This run uses the IHP SG13G2 PDK with a modified .lib file. The gates' delay, capacitance and power values were changed, so the results differ from those of the original IHP SG13G2. The other PDK files (.lef, .gds, wire RC) are unchanged.

`config.mk`:
```
export PLATFORM = ihp-sg13g2
export DESIGN_NAME = axi_wr_burst_sched_flat
export DESIGN_NICKNAME = d
export VERILOG_FILES = /design/src/rtl/axi_wr_burst_sched_if.sv /design/src/rtl/axi_wr_burst_sched.sv /design/src/flat_wrapper.sv
export SDC_FILE = /design/constraint.sdc
export NUM_CORES = 1
export LEC_CHECK = 0
export ABC_AREA = 1
export BUFFER_PORTS_ARGS = -buffer_cell sg13g2_buf_2
export CAP_MARGIN = 15
export CORE_ASPECT_RATIO = 2
export CORE_MARGIN = 20
export CORE_UTILIZATION = 60
export DETAILED_ROUTE_END_ITERATION = 8
export LIB_FILES = /design/modified/sg13g2_stdcell_typ_1p20V_25C.lib
export PLACE_DENSITY = 0.83
export REMOVE_ABC_BUFFERS = 1
export SLEW_MARGIN = 20
export SYNTH_ARGS = -nofsm -noshare
export SYNTH_HDL_FRONTEND = slang
export SYNTH_SLANG_ARGS = --single-unit
```
`constraint.sdc`:
```
create_clock -name m_axi_aclk -period 5.14 [get_ports m_axi_aclk]
set_clock_uncertainty 0.05 [all_clocks]
set_input_delay 0.514 -clock m_axi_aclk [delete_from_list [all_inputs] [get_ports m_axi_aclk]]
set_output_delay 0.514 -clock m_axi_aclk [all_outputs]
set_load 0.05 [all_outputs]
```
`src/rtl/axi_wr_burst_sched_if.sv`:
```
// Burst command channel plus AXI write-response channel between the scheduler
// (master) and the write engine / interconnect (slave).
interface axi_wr_burst_sched_if #(
    parameter int unsigned ADDR_WIDTH = 32
);
    logic                  cmd_valid;
    logic                  cmd_ready;
    logic [ADDR_WIDTH-1:0] cmd_addr;
    logic                  m_axi_bvalid;
    logic [1:0]            m_axi_bresp;
    logic                  m_axi_bready;

    modport master (
        output cmd_valid, cmd_addr, m_axi_bready,
        input  cmd_ready, m_axi_bvalid, m_axi_bresp
    );

    modport slave (
        input  cmd_valid, cmd_addr, m_axi_bready,
        output cmd_ready, m_axi_bvalid, m_axi_bresp
    );
endinterface

```
`src/rtl/axi_wr_burst_sched.sv`:
```
// Frame-based scheduler of fixed-size write bursts into a DDR ring buffer.
// Optional macro WR_SCHED_ERR_STOP_EN: a non-OKAY bresp parks the FSM in HALT.
//
// state   | meaning
// IDLE    | waiting for start with a non-zero frame_len
// ISSUE   | offering burst commands, bounded by frame_len and MAX_OUTSTANDING
// DRAIN   | no new commands; waiting for remaining B responses
// DONE    | one-cycle frame_done pulse
// HALT    | error stop, left only by reset (macro build only)
module axi_wr_burst_sched #(
    parameter int unsigned           ADDR_WIDTH      = 32,
    parameter logic [ADDR_WIDTH-1:0] BASE_ADDR       = 32'h2000_0000,
    parameter logic [ADDR_WIDTH-1:0] BUF_BYTES       = 32'h0100_0000,
    parameter int unsigned           BURST_BYTES     = 128,
    parameter int unsigned           MAX_OUTSTANDING = 4
) (
    input  logic                        m_axi_aclk,
    input  logic                        m_axi_areset,
    input  logic                        i_start,
    input  logic                        i_abort,
    input  logic [15:0]                 i_frame_len,
    axi_wr_burst_sched_if.master        bus,
    output logic                        o_busy,
    output logic                        o_frame_done,
    output logic [3:0]                  o_outstanding,
    output logic                        o_err
);

`ifdef WR_SCHED_ERR_STOP_EN
    typedef enum logic [2:0] {S_IDLE, S_ISSUE, S_DRAIN, S_DONE, S_HALT} state_t;
`else
    typedef enum logic [2:0] {S_IDLE, S_ISSUE, S_DRAIN, S_DONE} state_t;
`endif

    localparam logic [ADDR_WIDTH:0] LP_BURST = (ADDR_WIDTH+1)'(BURST_BYTES);
    localparam logic [ADDR_WIDTH:0] LP_END   = {1'b0, BASE_ADDR} + {1'b0, BUF_BYTES};
    localparam logic [3:0]          LP_MAX   = 4'(MAX_OUTSTANDING);

    state_t                r_state;
    logic [ADDR_WIDTH-1:0] r_ptr;
    logic [15:0]           r_len;
    logic [15:0]           r_issued;
    logic [3:0]            r_out;
    logic                  r_cmd_valid;
    logic                  r_bready;
    logic                  r_busy;
    logic                  r_frame_done;
    logic                  r_err;

    logic                  w_cmd_hs;
    logic                  w_b_hs;
    logic                  w_bad_resp;
    logic                  w_b_err;
    logic [ADDR_WIDTH:0]   w_ptr_inc;
    logic [ADDR_WIDTH-1:0] w_ptr_nx;
    logic [15:0]           w_issued_nx;
    logic [3:0]            w_out_nx;
    logic                  w_can_issue;

    assign w_cmd_hs    = r_cmd_valid & bus.cmd_ready;
    assign w_b_hs      = r_bready & bus.m_axi_bvalid;
    assign w_bad_resp  = w_b_hs & (bus.m_axi_bresp != 2'b00);
    assign w_b_err     = w_bad_resp | (w_b_hs & (r_out == 4'd0));
    assign w_ptr_inc   = {1'b0, r_ptr} + LP_BURST;
    assign w_ptr_nx    = !w_cmd_hs ? r_ptr :
                         (w_ptr_inc >= LP_END) ? BASE_ADDR : w_ptr_inc[ADDR_WIDTH-1:0];
    assign w_issued_nx = r_issued + {15'd0, w_cmd_hs};
    assign w_can_issue = (w_issued_nx < r_len) && (w_out_nx < LP_MAX);

    // A B beat with nothing outstanding is flagged as an error, never an underflow.
    always_comb begin
        w_out_nx = r_out;
        if (w_cmd_hs && !w_b_hs)
            w_out_nx = r_out + 4'd1;
        else if (!w_cmd_hs && w_b_hs && (r_out != 4'd0))
            w_out_nx = r_out - 4'd1;
    end

    always_ff @(posedge m_axi_aclk) begin
        if (m_axi_areset) begin
            r_state      <= S_IDLE;
            r_ptr        <= BASE_ADDR;
            r_len        <= 16'd0;
            r_issued     <= 16'd0;
            r_out        <= 4'd0;
            r_cmd_valid  <= 1'b0;
            r_bready     <= 1'b0;
            r_busy       <= 1'b0;
            r_frame_done <= 1'b0;
            r_err        <= 1'b0;
        end else begin
            r_bready     <= 1'b1;
            r_ptr        <= w_ptr_nx;
            r_out        <= w_out_nx;
            r_issued     <= w_issued_nx;
            r_frame_done <= 1'b0;
            if (w_b_err)
                r_err <= 1'b1;

            case (r_state)
                S_IDLE: begin
                    r_cmd_valid <= 1'b0;
                    if (i_start && (i_frame_len != 16'd0)) begin
                        r_state     <= S_ISSUE;
                        r_len       <= i_frame_len;
                        r_issued    <= 16'd0;
                        r_cmd_valid <= (w_out_nx < LP_MAX);
                        r_busy      <= 1'b1;
                    end
                end
                S_ISSUE: begin
                    // An offered command must complete before abort takes effect.
                    if ((w_cmd_hs && (w_issued_nx == r_len)) ||
                        (i_abort && (!r_cmd_valid || w_cmd_hs))) begin
                        r_state     <= S_DRAIN;
                        r_cmd_valid <= 1'b0;
                    end else if (r_cmd_valid && !w_cmd_hs) begin
                        r_cmd_valid <= 1'b1;
                    end else begin
                        r_cmd_valid <= w_can_issue;
                    end
                end
                S_DRAIN: begin
                    r_cmd_valid <= 1'b0;
                    if (r_out == 4'd0) begin
                        r_state      <= S_DONE;
                        r_frame_done <= 1'b1;
                    end
                end
                S_DONE: begin
                    r_cmd_valid <= 1'b0;
                    r_state     <= S_IDLE;
                    r_busy      <= 1'b0;
                end
`ifdef WR_SCHED_ERR_STOP_EN
                S_HALT: begin
                    r_cmd_valid <= 1'b0;
                    r_busy      <= 1'b1;
                end
`endif
                default: begin
                    r_state     <= S_IDLE;
                    r_cmd_valid <= 1'b0;
                    r_busy      <= 1'b0;
                end
            endcase

`ifdef WR_SCHED_ERR_STOP_EN
            if (w_bad_resp && ((r_state == S_ISSUE) || (r_state == S_DRAIN) ||
                               (r_state == S_DONE))) begin
                r_state      <= S_HALT;
                r_cmd_valid  <= 1'b0;
                r_busy       <= 1'b1;
                r_frame_done <= 1'b0;
            end
`endif
        end
    end

    assign bus.cmd_valid    = r_cmd_valid;
    assign bus.cmd_addr     = r_ptr;
    assign bus.m_axi_bready = r_bready;
    assign o_busy           = r_busy;
    assign o_frame_done     = r_frame_done;
    assign o_outstanding    = r_out;
    assign o_err            = r_err;

endmodule

```
`src/flat_wrapper.sv`:
```
// flat-port wrapper written by rule: the top's interface ports become plain ports
module axi_wr_burst_sched_flat 
#(
    parameter int unsigned           ADDR_WIDTH      = 32,
    parameter logic [ADDR_WIDTH-1:0] BASE_ADDR       = 32'h2000_0000,
    parameter logic [ADDR_WIDTH-1:0] BUF_BYTES       = 32'h0100_0000,
    parameter int unsigned           BURST_BYTES     = 128,
    parameter int unsigned           MAX_OUTSTANDING = 4
)
  (m_axi_aclk, m_axi_areset, i_start, i_abort, i_frame_len, o_busy, o_frame_done, o_outstanding, o_err, bus_cmd_valid, bus_cmd_addr, bus_m_axi_bready, bus_cmd_ready, bus_m_axi_bvalid, bus_m_axi_bresp);
  axi_wr_burst_sched_if #(.ADDR_WIDTH(ADDR_WIDTH)) bus_i ();
  input  logic m_axi_aclk;
  input  logic m_axi_areset;
  input  logic i_start;
  input  logic i_abort;
  input  logic [15:0] i_frame_len;
  output logic o_busy;
  output logic o_frame_done;
  output logic [3:0] o_outstanding;
  output logic o_err;
  output wire logic [$bits(bus_i.cmd_valid)-1:0] bus_cmd_valid;
  output wire logic [$bits(bus_i.cmd_addr)-1:0] bus_cmd_addr;
  output wire logic [$bits(bus_i.m_axi_bready)-1:0] bus_m_axi_bready;
  input wire logic [$bits(bus_i.cmd_ready)-1:0] bus_cmd_ready;
  input wire logic [$bits(bus_i.m_axi_bvalid)-1:0] bus_m_axi_bvalid;
  input wire logic [$bits(bus_i.m_axi_bresp)-1:0] bus_m_axi_bresp;
  assign bus_cmd_valid = bus_i.cmd_valid;
  assign bus_cmd_addr = bus_i.cmd_addr;
  assign bus_m_axi_bready = bus_i.m_axi_bready;
  assign bus_i.cmd_ready = bus_cmd_ready;
  assign bus_i.m_axi_bvalid = bus_m_axi_bvalid;
  assign bus_i.m_axi_bresp = bus_m_axi_bresp;
  axi_wr_burst_sched #(.ADDR_WIDTH(ADDR_WIDTH), .BASE_ADDR(BASE_ADDR), .BUF_BYTES(BUF_BYTES), .BURST_BYTES(BURST_BYTES), .MAX_OUTSTANDING(MAX_OUTSTANDING)) u_core (.m_axi_aclk(m_axi_aclk), .m_axi_areset(m_axi_areset), .i_start(i_start), .i_abort(i_abort), .i_frame_len(i_frame_len), .bus(bus_i), .o_busy(o_busy), .o_frame_done(o_frame_done), .o_outstanding(o_outstanding), .o_err(o_err));
endmodule
```
`ihp-sg13g2_excerpts/config.mk`:
```
# Some lines of ihp-sg13g2/config.mk
# A value set with ?= is a default, which the design's own settings replace.
export DONT_USE_CELLS += \
sg13g2_lgcp_1 \
sg13g2_sighold \
sg13g2_slgcp_1 \
sg13g2_dfrbp_2
export IO_PLACER_V ?= Metal2
export IO_PLACER_H ?= Metal3
export MIN_ROUTING_LAYER    ?= Metal2
export MAX_ROUTING_LAYER    ?= Metal5
```
`ihp-sg13g2_excerpts/tech.lef`:
```
# Some lines of ihp-sg13g2/lef/sg13g2_tech.lef
LAYER Metal1
  TYPE ROUTING ;
  DIRECTION HORIZONTAL ;
  PITCH 0.42 ;
  WIDTH 0.16 ;
END Metal1
LAYER Metal2
  TYPE ROUTING ;
  DIRECTION VERTICAL ;
  PITCH 0.48 ;
  WIDTH 0.20 ;
END Metal2
LAYER Metal3
  TYPE ROUTING ;
  DIRECTION HORIZONTAL ;
  PITCH 0.42 ;
  WIDTH 0.20 ;
END Metal3
LAYER Metal4
  TYPE ROUTING ;
  DIRECTION VERTICAL ;
  PITCH 0.48 ;
  WIDTH 0.20 ;
END Metal4
LAYER Metal5
  TYPE ROUTING ;
  DIRECTION HORIZONTAL ;
  PITCH 0.42 ;
  WIDTH 0.20 ;
END Metal5
# Some lines of ihp-sg13g2/lef/sg13g2_stdcell.lef
SITE CoreSite
  CLASS CORE ;
  SIZE 0.48 BY 3.78 ;
END CoreSite
```
`ihp-sg13g2_excerpts/setRC.tcl`:
```
# Some lines of ihp-sg13g2/setRC.tcl
# Resistance in kohm and capacitance in pF, per um of wire. Final timing uses extracted values instead.
set_layer_rc -layer Metal2 -resistance 2.53519E-03 -capacitance 1.69121E-04
set_layer_rc -layer Metal3 -resistance 1.54329E-03 -capacitance 1.82832E-04
set_layer_rc -layer Metal4 -resistance 6.31424E-04 -capacitance 1.66454E-04
set_layer_rc -layer Metal5 -resistance 6.84051E-04 -capacitance 8.57431E-05
set_wire_rc -signal -resistance 2.07259E-03 -capacitance 1.73072E-04
set_wire_rc -clock -resistance 2.48603E-03 -capacitance 1.44812E-04
```
`ihp-sg13g2_excerpts/modified/cells.lib`:
```
/* Modified .lib (not the original IHP SG13G2 values) */
/* Excerpt of the modified library that the flow read. Cells: for some kinds of gate, the type with
   the most total area after synthesis of run 1. It also covers part of the worst setup path after
   layout of run 1. Delay tables are given for some arcs of that path, cut to the rows and columns
   near its slews and loads. The other tables are samples, cut to their first index points. Other
   cells, attributes and tables are omitted. */
/* /design/modified/sg13g2_stdcell_typ_1p20V_25C.lib (modified) */
library (sg13g2_stdcell_typ_1p20V_25C) {
  delay_model : table_lookup;
  capacitive_load_unit (1,pf);
  leakage_power_unit : "1pW";
  time_unit : "1ns";
  voltage_unit : "1V";
  nom_voltage : 1.2;
  power_lut_template (POWER_7x7ds1) {
    variable_1 : input_transition_time;
    variable_2 : total_output_net_capacitance;
  }
  lu_table_template (TIMING_DELAY_7x7ds1) {
    variable_1 : input_net_transition;
    variable_2 : total_output_net_capacitance;
  }
  power_lut_template (passive_POWER_7x1ds1) {
    variable_1 : input_transition_time;
  }
  cell (sg13g2_a21oi_1) {
    area : 9.072;
    cell_leakage_power : 116.767;
    pin (Y) {
      direction : "output";
      function : "!((A1*A2)+B1)";
      timing () {
        related_pin : "A1";
        timing_sense : negative_unate;
        timing_type : combinational;
        cell_rise (TIMING_DELAY_7x7ds1) {
          index_1 ("0.0186, 0.0966, 0.174");
          index_2 ("0.001, 0.0234, 0.039");
          values ( \
            "0.0501939, 0.191212, 0.287548", \
            "0.0777331, 0.225943, 0.322732", \
            "0.0928082, 0.255144, 0.353164" \
          );
        }
      }
    }
    pin (A1) {
      direction : "input";
      capacitance : 0.00358656;
    }
    pin (A2) {
      direction : "input";
      capacitance : 0.00362889;
    }
    pin (B1) {
      direction : "input";
      capacitance : 0.00342517;
    }
  }
  cell (sg13g2_and2_1) {
    area : 9.072;
    cell_leakage_power : 110.088;
    pin (X) {
      direction : "output";
      function : "(A*B)";
      timing () {
        related_pin : "A";
        timing_sense : positive_unate;
        timing_type : combinational;
        cell_rise (TIMING_DELAY_7x7ds1) {
          index_1 ("0.0186, 0.0966, 0.174");
          index_2 ("0.001, 0.0234");
          values ( \
            "0.0490601, 0.0999607", \
            "0.0728805, 0.124501", \
            "0.0885121, 0.140744" \
          );
        }
      }
    }
    pin (A) {
      direction : "input";
      capacitance : 0.00249171;
    }
    pin (B) {
      direction : "input";
      capacitance : 0.0024854;
    }
  }
  cell (sg13g2_buf_1) {
    area : 7.2576;
    cell_leakage_power : 60.6744;
    pin (X) {
      direction : "output";
      function : "A";
      timing () {
        related_pin : "A";
        timing_sense : positive_unate;
        timing_type : combinational;
        cell_rise (TIMING_DELAY_7x7ds1) {
          index_1 ("0.0186, 0.0966");
          index_2 ("0.001, 0.0234, 0.039");
          values ( \
            "0.05318, 0.123387, 0.170013", \
            "0.0887825, 0.159674, 0.206376" \
          );
        }
      }
    }
    pin (A) {
      direction : "input";
      capacitance : 0.00226339;
    }
  }
  cell (sg13g2_dfrbpq_1) {
    area : 48.9888;
    cell_leakage_power : 270.573;
    pin (Q) {
      direction : "output";
      function : "IQ";
      timing () {
        related_pin : "CLK";
        timing_sense : non_unate;
        timing_type : rising_edge;
        cell_rise (TIMING_DELAY_7x7ds1) {
          index_1 ("0.0186, 0.0966, 0.174");
          index_2 ("0.001, 0.0234");
          values ( \
            "0.193827, 0.274729", \
            "0.240415, 0.32203", \
            "0.272244, 0.35371" \
          );
        }
      }
    }
    pin (CLK) {
      direction : "input";
      capacitance : 0.00368367;
      internal_power () {
        rise_power (passive_POWER_7x1ds1) {
          index_1 ("0.0186, 0.0966, 0.174");
          values ( \
            "0.00740136, 0.00714254, 0.00716022" \
          );
        }
      }
    }
    pin (D) {
      direction : "input";
      capacitance : 0.00188809;
    }
    pin (RESET_B) {
      direction : "input";
      capacitance : 0.00676526;
    }
    ff (IQ,IQN) {
      clear : "RESET_B'";
      clocked_on : "CLK";
      next_state : "D";
    }
  }
  cell (sg13g2_inv_1) {
    area : 5.4432;
    cell_leakage_power : 64.2633;
    pin (Y) {
      direction : "output";
      function : "!(A)";
      timing () {
        related_pin : "A";
        timing_sense : negative_unate;
        timing_type : combinational;
        cell_rise (TIMING_DELAY_7x7ds1) {
          index_1 ("0.0186, 0.0966");
          index_2 ("0.001, 0.0234");
          values ( \
            "0.0156292, 0.0645216", \
            "0.0302734, 0.096808" \
          );
        }
      }
    }
    pin (A) {
      direction : "input";
      capacitance : 0.00395708;
    }
  }
  cell (sg13g2_nand2_1) {
    area : 7.2576;
    cell_leakage_power : 86.9328;
    pin (Y) {
      direction : "output";
      function : "!(A*B)";
      timing () {
        related_pin : "A";
        timing_sense : negative_unate;
        timing_type : combinational;
        cell_fall (TIMING_DELAY_7x7ds1) {
          index_1 ("0.0186, 0.0966");
          index_2 ("0.001, 0.0234");
          values ( \
            "0.0268329, 0.110486", \
            "0.0471088, 0.147383" \
          );
        }
      }
      internal_power () {
        related_pin : "B";
        rise_power (POWER_7x7ds1) {
          index_1 ("0.0186, 0.0966");
          index_2 ("0.001, 0.0234");
          values ( \
            "0.00189897, 0.0020426", \
            "0.00175046, 0.00191008" \
          );
        }
      }
    }
    pin (A) {
      direction : "input";
      capacitance : 0.00297251;
    }
    pin (B) {
      direction : "input";
      capacitance : 0.00306746;
    }
  }
  cell (sg13g2_nor2_1) {
    area : 7.2576;
    cell_leakage_power : 56.388;
    pin (Y) {
      direction : "output";
      function : "!(A+B)";
      internal_power () {
        related_pin : "B";
        rise_power (POWER_7x7ds1) {
          index_1 ("0.0186, 0.0966");
          index_2 ("0.001, 0.0234, 0.039");
          values ( \
            "0.00120234, 0.00142722, 0.00142857", \
            "0.00115744, 0.00129088, 0.00131" \
          );
        }
      }
    }
    pin (A) {
      direction : "input";
      capacitance : 0.00325353;
    }
    pin (B) {
      direction : "input";
      capacitance : 0.00312339;
    }
  }
  cell (sg13g2_nor2_2) {
    area : 10.8864;
    pin (Y) {
      direction : "output";
      function : "!(A+B)";
      timing () {
        related_pin : "B";
        timing_sense : negative_unate;
        timing_type : combinational;
        cell_rise (TIMING_DELAY_7x7ds1) {
          index_1 ("0.0186, 0.0966");
          index_2 ("0.001, 0.0234, 0.039");
          values ( \
            "0.0267124, 0.0854128, 0.124678", \
            "0.044363, 0.114588, 0.154735" \
          );
        }
      }
    }
    pin (A) {
      direction : "input";
      capacitance : 0.00620955;
    }
    pin (B) {
      direction : "input";
      capacitance : 0.00599662;
    }
  }
  cell (sg13g2_nor3_2) {
    area : 16.3296;
    pin (Y) {
      direction : "output";
      function : "!(A+B+C)";
      timing () {
        related_pin : "C";
        timing_sense : negative_unate;
        timing_type : combinational;
        cell_rise (TIMING_DELAY_7x7ds1) {
          index_1 ("0.0186, 0.0966, 0.174, 0.3294");
          index_2 ("0.001, 0.0468");
          values ( \
            "0.0398162, 0.218032", \
            "0.0597936, 0.243242", \
            "0.0720603, 0.269565", \
            "0.0889137, 0.320615" \
          );
        }
      }
    }
    pin (A) {
      direction : "input";
      capacitance : 0.00616287;
    }
    pin (B) {
      direction : "input";
      capacitance : 0.00615443;
    }
    pin (C) {
      direction : "input";
      capacitance : 0.00596188;
    }
  }
  cell (sg13g2_o21ai_1) {
    area : 9.072;
    cell_leakage_power : 88.648;
    pin (Y) {
      direction : "output";
      function : "!((A1+A2)*B1)";
      timing () {
        related_pin : "A1";
        timing_sense : negative_unate;
        timing_type : combinational;
        cell_rise (TIMING_DELAY_7x7ds1) {
          index_1 ("0.0186, 0.0966, 0.174");
          index_2 ("0.001, 0.0234");
          values ( \
            "0.0828835, 0.277297", \
            "0.118232, 0.31748", \
            "0.141216, 0.351869" \
          );
        }
      }
    }
    pin (A1) {
      direction : "input";
      capacitance : 0.00350641;
    }
    pin (A2) {
      direction : "input";
      capacitance : 0.00347422;
    }
    pin (B1) {
      direction : "input";
      capacitance : 0.00333802;
    }
  }
  cell (sg13g2_or2_1) {
    area : 9.072;
    cell_leakage_power : 68.937;
    pin (X) {
      direction : "output";
      function : "(A+B)";
      timing () {
        related_pin : "A";
        timing_sense : positive_unate;
        timing_type : combinational;
        cell_rise (TIMING_DELAY_7x7ds1) {
          index_1 ("0.0186, 0.0966");
          index_2 ("0.001, 0.0234, 0.039");
          values ( \
            "0.0400204, 0.0868621, 0.1177", \
            "0.0664066, 0.11362, 0.144495" \
          );
        }
      }
    }
    pin (A) {
      direction : "input";
      capacitance : 0.00306125;
    }
    pin (B) {
      direction : "input";
      capacitance : 0.00284843;
    }
  }
  cell (sg13g2_tiehi) {
    area : 7.2576;
    cell_leakage_power : 42.9689;
    pin (L_HI) {
      direction : "output";
      function : "1";
    }
  }
  cell (sg13g2_xnor2_1) {
    area : 14.5152;
    cell_leakage_power : 188.924;
    pin (Y) {
      direction : "output";
      function : "!(A^B)";
      timing () {
        related_pin : "A";
        timing_sense : non_unate;
        timing_type : combinational;
        cell_rise (TIMING_DELAY_7x7ds1) {
          index_1 ("0.0186, 0.0966, 0.174");
          index_2 ("0.001, 0.0234, 0.039");
          values ( \
            "0.0582038, 0.199464, 0.295691", \
            "0.0876734, 0.233884, 0.330501", \
            "0.105981, 0.263613, 0.361064" \
          );
        }
      }
    }
    pin (A) {
      direction : "input";
      capacitance : 0.00556557;
    }
    pin (B) {
      direction : "input";
      capacitance : 0.00503743;
    }
  }
}
```
Results with the modified .lib:
; ---- Yosys cells after proc, flatten, opt, wreduce, memory -nomap -nowiden
; Cells that the tools add are included.
; Widths: inputs -> output; s select.
[totals]
latch_bits = 0
wordCells = 70
ramBits = 0
rom_bits = 0
n_memories = 0
reg_bits = 76
[classes]
n_eq_ne = 6
n_reduce_logical = 23
order_cmp = 3
shift = 0
mul = 0
n_div = 0
n_bitwise = 7
muxes = 17
add_sub_neg = 4
[ops]
columns = cell, n
row1 = $add 32x8->33 const B, 1
row2 = $ge 33x30->1 const B, 1
row3 = $mux 16, 2
row4 = $mux 32, 1
row5 = $add 16x1->16, 1
row6 = $eq 16x16->1, 1
row7 = $lt 16x16->1, 1
row8 = $reduce_bool 16->1, 1
row9 = $mux 3, 3
row10 = $pmux 3 s3, 1
row11 = $logic_and 1x1->1, 8
row12 = $mux 4, 2
row13 = $mux 1, 6
row14 = $ne 2x1->1 const B, 3
row15 = $add 4x1->4 const B, 1
row16 = $and 1x1->1, 4
row17 = $logic_not 4->1, 1
row18 = $lt 4x3->1 const B, 1
row19 = $pmux 1 s2, 2
row20 = $reduce_and 2->1, 2
row21 = $reduce_bool 4->1, 1
row22 = $reduce_or 2->1, 2
row23 = $sub 4x1->4 const B, 1
row24 = $eq 3x1->1 const B, 1
row25 = 8 further kinds, 12

; ---- Depth between registers and ports, before layout
; Gate-level depths: netlist of run 1.
[depth]
depth_word = 11
depth_mapped = 21
ltp_nobuf = 20

; ---- Worst setup path after synthesis of run 1
; Ideal clock, no wire load.
[synth_path]
kind = input -> register
startpoint = input bus_cmd_ready
endpoint = register u_core.r_cmd_valid (netlist: u_core.bus.cmd_valid)
arrival_time_ns = 2.040
n_path_buf = 1
path_slack_ns = 2.905
setup_time_ns = 0.145
stages = 20
cell_sequence = nand3_1 -> buf_4 -> nor3_2 -> nand4_1 -> nor3_2 -> nand4_1 -> nor3_2 -> nand3_1 -> nand2_2 -> nand2_2 -> nor2_1 -> nor2b_1 -> nor2_1 -> nor2b_2 -> nand2_2 -> nor2_2 -> nor2b_2 -> nor2b_2 -> nor2b_2 -> nor2b_2
[synth_via]
elab_chain_cells = 11
elab_cells_between_ends = 21
classes_between = add/sub (1) / order compare (2) / eq/ne (1) / mux (6) / bitwise (1) / reduce/logical (10)
[synth_rtl]
columns = item, line_no
row1 = from (decl), flat_wrapper.sv:24  ; input wire logic [$bits(bus_i.cmd_ready)-1:0] bus_cmd_ready;
row2 = $and 1x1->1 (*), axi_wr_burst_sched.sv:60  ; assign w_cmd_hs = r_cmd_valid & bus.cmd_ready;
row3 = "parallel branches: the longest is 9 deep, another holds $add 16x1->16", n/a
row4 = $pmux 1 s2 (*), axi_wr_burst_sched.sv:100  ; case (r_state)
row5 = to (signal assigned), axi_wr_burst_sched.sv:107  ; r_cmd_valid <= (w_out_nx < LP_MAX);
row6 = to (signal assigned), axi_wr_burst_sched.sv:120  ; r_cmd_valid <= w_can_issue;
row7 = to (decl), axi_wr_burst_sched.sv:44  ; logic r_cmd_valid;
; Mark *: on every way between the ends.
; A chain may end at the register's enable or synchronous reset.

; ---- Worst setup path in the final report of run 1
[layout_path]
startpoint = register u_core.r_cmd_valid (netlist: u_core.bus.cmd_valid)
endpoint = register u_core.r_state[1]
[layout_via]
elab_chain_cells = 7
elab_cells_between_ends = 10
classes_between = add/sub (1) / eq/ne (2) / bitwise (1) / reduce/logical (6)
[layout_rtl]
columns = item, line_no
row1 = $and 1x1->1, axi_wr_burst_sched.sv:60
row2 = $add 16x1->16, axi_wr_burst_sched.sv:67  ; assign w_issued_nx = r_issued + {15'd0, w_cmd_hs};
row3 = $eq 16x16->1, axi_wr_burst_sched.sv:113  ; if ((w_cmd_hs && (w_issued_nx == r_len)) ||
row4 = $logic_and 1x1->1, axi_wr_burst_sched.sv:113
row5 = $logic_or 1x1->1 (*), axi_wr_burst_sched.sv:113
row6 = $ne 2x1->1 (no line) (*), n/a
row7 = $reduce_and 3->1 (no line) (*), n/a
row8 = to (signal assigned), axi_wr_burst_sched.sv:115  ; r_state <= S_DRAIN;
row9 = to (signal assigned), axi_wr_burst_sched.sv:126  ; r_state <= S_DONE;
row10 = to (signal assigned), axi_wr_burst_sched.sv:132  ; r_state <= S_IDLE;
row11 = to (decl), axi_wr_burst_sched.sv:39  ; state_t r_state;
; Every way passes the cells marked *; elsewhere a longest branch is shown, timed or not.

; ---- The excerpt's cells in the synthesized netlist of run 1
[synth_cells_by_type]
columns = cell, n, area_um2
row1 = dfrbpq_1, 66, 3233.3
row2 = nor2_1, 72, 522.5
row3 = nand2_1, 65, 471.7
row4 = a21oi_1, 38, 344.7
row5 = inv_1, 63, 342.9
row6 = o21ai_1, 25, 226.8
row7 = buf_1, 20, 145.2
row8 = xnor2_1, 9, 130.6
row9 = nor3_2, 6, 98.0
row10 = and2_1, 7, 63.5
row11 = nor2_2, 2, 21.8
row12 = or2_1, 1, 9.1
row13 = tiehi, 1, 7.3
row14 = types not in the excerpt (16), 108, 1090.4
row15 = total, 483, 6707.8

; ---- Worst setup path after layout of run 1, arc by arc
; Extracted parasitics: loads include the wires, and delays are computed at the effective capacitance, not at the whole load.
[layout_path_start]
kind = register -> register
launch_clock_arrival_ns = 0.3137
[layout_path_arcs]
columns = cell, arc, edge_in_out, input_wire_delay_ns, input_slew_ns, output_load_pF, cell_delay_ns, t_out_ns
row1 = dfrbpq_1, CLK->Q, rise->rise, 0.0000, 0.0310, 0.0147, 0.2507, 0.5644
row2 = nand3_1, B->Y, rise->fall, 0.0000, 0.0844, 0.0226, 0.1891, 0.7536
row3 = nor3_2, C->Y, fall->rise, 0.0001, 0.1824, 0.0231, 0.1688, 0.9225
row4 = nand4_1, A->Y, rise->fall, 0.0004, 0.1630, 0.0197, 0.2356, 1.1584
row5 = nor3_2, C->Y, fall->rise, 0.0002, 0.2255, 0.0340, 0.2274, 1.3860
row6 = nand4_1, A->Y, rise->fall, 0.0013, 0.2251, 0.0135, 0.2032, 1.5905
row7 = nor3_2, C->Y, fall->rise, 0.0001, 0.1784, 0.0109, 0.1153, 1.7059
row8 = nand3_1, A->Y, rise->fall, 0.0001, 0.1043, 0.0176, 0.1618, 1.8678
row9 = nand2_2, B->Y, fall->rise, 0.0001, 0.1531, 0.0166, 0.0820, 1.9498
row10 = nand2_1, A->Y, rise->fall, 0.0001, 0.0604, 0.0064, 0.0600, 2.0099
row11 = nand2_1, A->Y, fall->rise, 0.0001, 0.0474, 0.0157, 0.0692, 2.0792
row12 = nand3_1, B->Y, rise->fall, 0.0001, 0.0719, 0.0206, 0.1728, 2.2521
row13 = nor3_2, C->Y, fall->rise, 0.0006, 0.1682, 0.0102, 0.1106, 2.3632
row14 = nor2_1, B->Y, rise->fall, 0.0002, 0.1001, 0.0101, 0.0648, 2.4282
row15 = nor2_2, B->Y, fall->rise, 0.0001, 0.0462, 0.0082, 0.0532, 2.4815
row16 = nor2_1, B->Y, rise->fall, 0.0001, 0.0467, 0.0063, 0.0377, 2.5192
row17 = nor3_2, C->Y, fall->rise, 0.0000, 0.0415, 0.0040, 0.0576, 2.5769
[layout_path_end]
arrival_time_ns = 2.5770
required_time_ns = 5.2538
path_slack_ns = 2.6769

Results with the modified .lib:
==> results of run 1 <==
-- worst paths after layout --
check / depth (start not counted) / end / startpoint / slack (ns)
min: 2 / u_core.r_len[13]$_SDFFE_PP0P_ / u_core.r_len[13]$_SDFFE_PP0P_ / 0.31
min reg2reg: 2 / u_core.r_len[13]$_SDFFE_PP0P_ / u_core.r_len[13]$_SDFFE_PP0P_ / 0.31
max: 16 / u_core.r_state[1]$_SDFFE_PP0P_ / u_core.bus.cmd_valid$_SDFF_PP0_ / 2.68
max reg2reg: 16 / u_core.r_state[1]$_SDFFE_PP0P_ / u_core.bus.cmd_valid$_SDFF_PP0_ / 2.68
-- per-layer routing --
| layer | share of wire, % | vias to the layer above |
|---|---|---|
| Metal3 | 32 | 114 |
| Metal1 | - | 1828 |
| Metal4 | 6.7 | 0 |
| Metal2 | 61 | 1492 |
| Metal5 | 0 | - |
-- cells in the mapped netlist --
master	n	share of area (%)
nand2_2	7	1.1
xor2_1	2	0.43
o21ai_1	25	3.4
tiehi	1	0.11
a22oi_1	1	0.16
xnor2_1	9	1.9
tielo	1	0.11
nor3_1	19	2.6
nand2_1	65	7.0
nor3_2	6	1.5
nor2b_2	5	0.95
dfrbpq_1	66	48
nand3_1	25	3.4
buf_4	1	0.22
a21o_1	2	0.38
nor2b_1	12	1.6
and3_1	4	0.76
nand2b_1	9	1.2
nand4_1	10	1.6
inv_1	63	5.1
nor2_2	2	0.32
buf_1	20	2.2
nor2_1	72	7.8
nand3b_1	1	0.19
and4_1	1	0.22
a21oi_1	38	5.1
and2_1	7	0.95
or2_1	1	0.14
nor4_1	8	1.3
-- report_power, final --
part           total [mW]  internal, mW  switching (mW)
clock               0.573         0.361           0.212
combinational       0.191        0.0453           0.146
sequential          0.528         0.507          0.0209
total                1.29         0.913           0.378
-- area by class of cell --
type | instances | area, um2
flip-flops and latches | 66 | 3230
clock buffers | 17 | 749
multi-input cells | 331 | 2960
tie cells | 75 | 544
fillers | 487 | 2180
repair buffers | 70 | 608
inverters | 63 | 343
clock inverters | 14 | 76.2
-- state kept, by name (all words and copies together) (netlist names) --
signal                   count
u_core.bus.m_axi_bready      1
u_core.bus.cmd_valid         1
u_core.bus.cmd_addr         23
u_core.r_len                16
u_core.r_issued             16
u_core.o_busy                1
u_core.o_err                 1
u_core.r_state               2
u_core.o_outstanding         4
u_core.o_frame_done          1
-- per-stage QoR --
| step | std cells | hold slack [ns] | instance area (um2) |
|---|---|---|---|
| detailed placement | 605 | 0.299 | 7690 |
| finish | 636 | 0.308 | 8510 |
| global placement | 605 | 0.294 | 7690 |
| CTS | 636 | 0.310 | 8510 |
| floorplan | 535 | 0.281 | 7080 |
| global route | 636 | 0.330 | 8510 |
-- critical path, stage by stage (launching register included) --
cell and delay, ns:
dfrbpq_1 0.25, nand3_1 0.19, nor3_2 0.17, nand4_1 0.24, nor3_2 0.23, nand4_1 0.20
nor3_2 0.12, nand3_1 0.16, nand2_2 0.08, nand2_1 0.06, nand2_1 0.07, nand3_1 0.17
nor3_2 0.11, nor2_1 0.06, nor2_2 0.05, nor2_1 0.04, nor3_2 0.06
-- cells by family (layout without fill, tap and decap cells) --
logic type / Yosys count / count (layout) / share of synthesized area (%)
xor+xnor: 11 / 11 / 2.38
buf+inv: 84 / 164 / 7.49
simple gates: 254 / 254 / 32.6
flops: 66 / 66 / 48.2
compound gates: 66 / 66 / 9.06
other cells: 2 / 75 / 0.216
==> metrics.cfg, run 1 <==
[clocking]
cts_sinks = 66
cts_tree = built
post-cts-setup-buffers = 0
cts_max_level = 4
clockRootBuffer = buf_8
cts_hold_buf = 0
clkTransAtPathRegs_ns = 0.03
clk_path_buf_depth = 2
cts_buffers = 17
post_cts_resized = 0
clock_latency_ns = 0.32

[placed_design]
gp_congestion = 0.508
io_buffers = 55
dp_hpwl_mm = 10.8
pre_cts_ws_ns = 2.47

[cells_and_area]
post-route-util_pct = 79.6
final_common_cell = inv_1
drive_gt1_share_pct = 14.5
area_delta_synth_final_pct = 26.9
antennaDiodeCount = 0
num-nets-final = 648
layout_common_cells = inv_1, nor2_1, dfrbpq_1, tiehi, nand2_1

[route]
wl_metal2_mm = 8.12
detailroute.via_count = 3434
drt_pass1_iterations = 4
wl_metal3_mm = 4.21
wl_metal4_um = 892
route.detailed.drc = 0
drtIter0Drc = 217
antenna_left = 0
wirelength_mm = 13.2
vias_per_cell = 5.40
drt-wirelength-per-cell_um = 20.8

[sta]
setup-tns-final_ns = 0
min_period_over_period_pct = 47.9
max_freq_mhz = 406
fin_crit_ns = 2.46
setup_ws_ns = 2.68
drv_slew = 0
drv_fanout = 1
final-setup-viol-count = 0
hold_violations = 0
maxSlewHeadroom_pct = 90.0
rsz0062_at_grt = no
worst_pin_slew_ns = 0.250

[logic_synthesis]
ys_ff_latch = 66
synth_area_um2 = 6710
ys_types = 29
ys_seq_area_share_pct = 48.2
syn_inst = 483
yosysWarnings = 1
synth_area_per_cell_um2 = 13.9

[critical_path]
critPathKind = reg2reg
crit_required_ns = 5.25
cp.arrival_ns = 2.58
worstPathMaxFanout = 5
start_kind = flop
end_kind = flop

[global_routing]
antenna_found_initial = 0
grt_pass1_vias = 3149
grt_pass1_wl_mm = 20.6
overflow = 0
grt_max_degree = 17
grt_use_metal4_pct = 0.299
grt_util_metal2_pct = 26.9
grt.total_usage_pct = 8.86
grt-busiest-layer = Metal2
gr-usage-metal3_pct = 9.97

[power]
p_leak_nw = 130
max-vdd-ir-drop_v = 0.00159
power_mw = 1.29
powerDensity_nw_per_um2 = 152

[outcome]
status = finished with violations
violations = fanout limit

[die]
taps = 0
start_util_pct = 62.8
rows = 38
die_h_um = 190
die-area_um2 = 21800
dieWidth_um = 115
core_area_um2 = 10700
io_pins = 65

[hold_path]
hp-class = reg2reg

[flow_run]
drv_cap = 0

Note: power is estimated with default switching activity, not from simulation.
==> inputs of run 2 (changes only) <==
--- a/config.mk
+++ b/config.mk
@@ -10,10 +10,10 @@
 export CAP_MARGIN = 15
 export CORE_ASPECT_RATIO = 2
 export CORE_MARGIN = 20
-export CORE_UTILIZATION = 60
+export CORE_UTILIZATION = 57
 export DETAILED_ROUTE_END_ITERATION = 8
 export LIB_FILES = /design/modified/sg13g2_stdcell_typ_1p20V_25C.lib
-export PLACE_DENSITY = 0.83
+export PLACE_DENSITY = 0.79
 export REMOVE_ABC_BUFFERS = 1
 export SLEW_MARGIN = 20
 export SYNTH_ARGS = -nofsm -noshare
==> constraint.sdc (replaced) <==
create_clock -name m_axi_aclk -period 2.3 [get_ports m_axi_aclk]
set_clock_uncertainty 0.05 [all_clocks]
set_input_delay 0.23 -clock m_axi_aclk [delete_from_list [all_inputs] [get_ports m_axi_aclk]]
set_output_delay 0.23 -clock m_axi_aclk [all_outputs]
set_load 0.05 [all_outputs]
Results with the modified .lib:
==> run 2 against run 1 <==
Net effect:
- the flow still finishes with violations (fanout limit)
- power increased by 120%
- sequential share of layout area decreased by 0.65 points
- register-to-register slack got worse by 2.6 ns
- via count increased by 2.5%
- critical endpoint is now u_core.bus.cmd_valid$_SDFF_PP0_
==> metrics.cfg, run 2 (synthesized netlist as in run 1, its figures left out) <==
[critical_path]
worstPathMaxFanout = 5  ; unchanged
critPathKind = reg2reg
rr_worst_depth = 19  ; +3
r2r-start = u_core.r_issued[0]$_SDFF_PP0_
cp.arrival_ns = 2.37  ; -0.21 ns
end_kind = flop
r2r-end = u_core.bus.cmd_valid$_SDFF_PP0_
reg2reg_slack_ns = 0.06  ; -2.62 ns
crit_required_ns = 2.43  ; -2.82 ns
start_kind = flop

[cells_and_area]
area_delta_synth_final_pct = 29.2
antennaDiodeCount = 0  ; unchanged
layout_common_cells = inv_1, nor2_1, tiehi
layoutNonFillerInstCount = 655  ; +3.0%
drive_gt1_share_pct = 15.0  ; +0.50 points
post-route-util_pct = 77.1  ; -2.6 points
fin_area_um2 = 8670  ; +1.9%
largest_reg_flops = 23  ; unchanged
num-nets-final = 667  ; +2.9%
final_common_cell = inv_1

[placed_design]
pre_cts_ws_ns = 0.0275  ; -2.44 ns
placed_cells = 609  ; +0.66%
gp_congestion = 0.517  ; +1.6%
io_buffers = 55  ; unchanged
dp_hpwl_mm = 10.8  ; -0.23%
place_area_um2 = 7710  ; +0.38%

[sta]
drv_slew = 0  ; unchanged
drv_fanout = 1  ; unchanged
rsz0062_at_grt = yes
setup_ws_ns = 0.0595  ; -2.62 ns
worst_pin_slew_ns = 0.231  ; -0.0190 ns
setup-tns-final_ns = 0  ; unchanged
fin_crit_ns = 2.24  ; -0.223 ns
max_freq_mhz = 446  ; +9.9%
final-setup-viol-count = 0  ; unchanged
maxSlewHeadroom_pct = 90.8  ; +0.76 points
holdWs_ns = 0.124  ; -0.184 ns
min_period_over_period_pct = 97.4  ; +49 points
hold_violations = 0  ; unchanged

[die]
io_pins = 65  ; unchanged
taps = 0  ; unchanged
start_util_pct = 59.6  ; -3.1 points
rows = 39  ; +2.6%
die-area_um2 = 22600  ; +3.8%
dieWidth_um = 117  ; +1.7%
core_area_um2 = 11300  ; +5.3%
die_h_um = 193  ; +2.0%

[power]
power_switching_mw = 0.857  ; +130%
intPower_mw = 2.05  ; +120%
power.share.clock_pct = 44.1  ; -0.3 points
pwr-share-seq_pct = 40.6  ; -0.2 points
power_mw = 2.91  ; +120%
p_sw_share_pct = 29.5  ; +0.20 points
p_comb_share_pct = 15.3  ; +0.5 points
p_leak_nw = 149  ; +15%
max-vdd-ir-drop_v = 0.00769  ; +380%
powerDensity_nw_per_um2 = 335  ; +120%

[route]
antenna_left = 0  ; unchanged
drt-wirelength-per-cell_um = 21.2  ; +2.0%
drtIter0Drc = 216  ; -0.46%
detailroute.via_count = 3520  ; +2.5%
route.detailed.drc = 0  ; unchanged
vias_per_cell = 5.37  ; -0.47%
wirelength_mm = 13.9  ; +5.0%
drt_pass1_iterations = 4  ; unchanged

[hold_path]
hold_end = u_core.r_state[0]$_SDFFE_PP0P_
hp-class = in2reg
hold_path_depth = 4  ; +2
hp-start = m_axi_areset

[global_routing]
overflow = 0  ; unchanged
grt_max_degree = 17  ; unchanged
grt_pass1_vias = 3284  ; +4.3%
antenna_found_initial = 0  ; unchanged
grt.total_usage_pct = 8.72  ; -0.14 points
grt_pass1_wl_mm = 21.3  ; +3.1%

[clocking]
clockRootBuffer = buf_8
clkTransAtPathRegs_ns = 0.03  ; about the same
clk_path_buf_depth = 2  ; unchanged
cts_sinks = 66  ; unchanged
cts_max_level = 4  ; unchanged
clock_latency_ns = 0.32  ; about the same
cts_tree = built
cts_buffers = 17  ; unchanged

[outcome]
status = finished with violations
violations = fanout limit

[flow_run]
drv_cap = 0  ; unchanged

-- run 2: metal layers --
layer   wire, um  part of all wire [%]  global-route usage (%)  vias up
Metal4       760                   5.5                   0.344        0
Metal5         0                     0                       0        -
Metal2      8730                    63                    27.2     1560
Metal1         -                     -                       -     1862
Metal3      4400                    32                    9.95       98
-- run 2: worst max path at each step --
stage,start,endpoint,slack (ns),cells past startpoint
floorplan,u_core.bus.cmd_valid$_SDFF_PP0_,u_core.bus.cmd_valid$_SDFF_PP0_,0.09,19
global placement,bus_cmd_ready,u_core.r_state[1]$_SDFFE_PP0P_,0.17,17
detailed placement,bus_cmd_ready,u_core.r_state[1]$_SDFFE_PP0P_,0.03,19
CTS,u_core.bus.cmd_valid$_SDFF_PP0_,u_core.r_state[1]$_SDFFE_PP0P_,0.004,16
global route,u_core.r_issued[0]$_SDFF_PP0_,u_core.bus.cmd_valid$_SDFF_PP0_,-0.11,19
finish,u_core.r_issued[0]$_SDFF_PP0_,u_core.bus.cmd_valid$_SDFF_PP0_,0.06,19
-- run 2: final cells by class --
cell class | count | area (um2)
inverters | 63 | 343
clock inverters | 14 | 76.2
fillers | 514 | 2580
tie cells | 75 | 544
repair buffers | 89 | 755
multi-input cells | 331 | 2960
clock buffers | 17 | 749
flip-flops and latches | 66 | 3240
-- run 2: power by group through the flow --
stage          clock network, mW  registers, mW  logic (mW)
5_1_grt                     1.35           1.19       0.492
4_1_cts                     1.30           1.18       0.427
2_1_floorplan                  0           1.21       0.268
6_report                    1.28           1.18       0.444
3_5_place_dp                   0           1.19       0.420
3_3_place_gp                   0           1.18       0.408
-- run 2: repair_timing --
action	4_1_cts	5_1_grt
hold buffers	0	0
setup buffers	0	15
resized for setup	0	5
setup endpoints to repair	0	4
-- run 2: critical path: stages (launching register included) --
cell and delay (ns):
dfrbpq_2 0.23, nand3_1 0.10, nor3_2 0.09, nand4_1 0.20, nor3_2 0.18, nand4_1 0.14, buf_4 0.12, nor3_2 0.12
nand4_1 0.20, nand2_2 0.10, nand2_2 0.06, nand2_2 0.04, nand3_1 0.11, buf_1 0.11, nor3_2 0.07, nor2_2 0.05
nor2b_2 0.04, nor2b_2 0.03, nor2b_2 0.04, nor2b_2 0.03
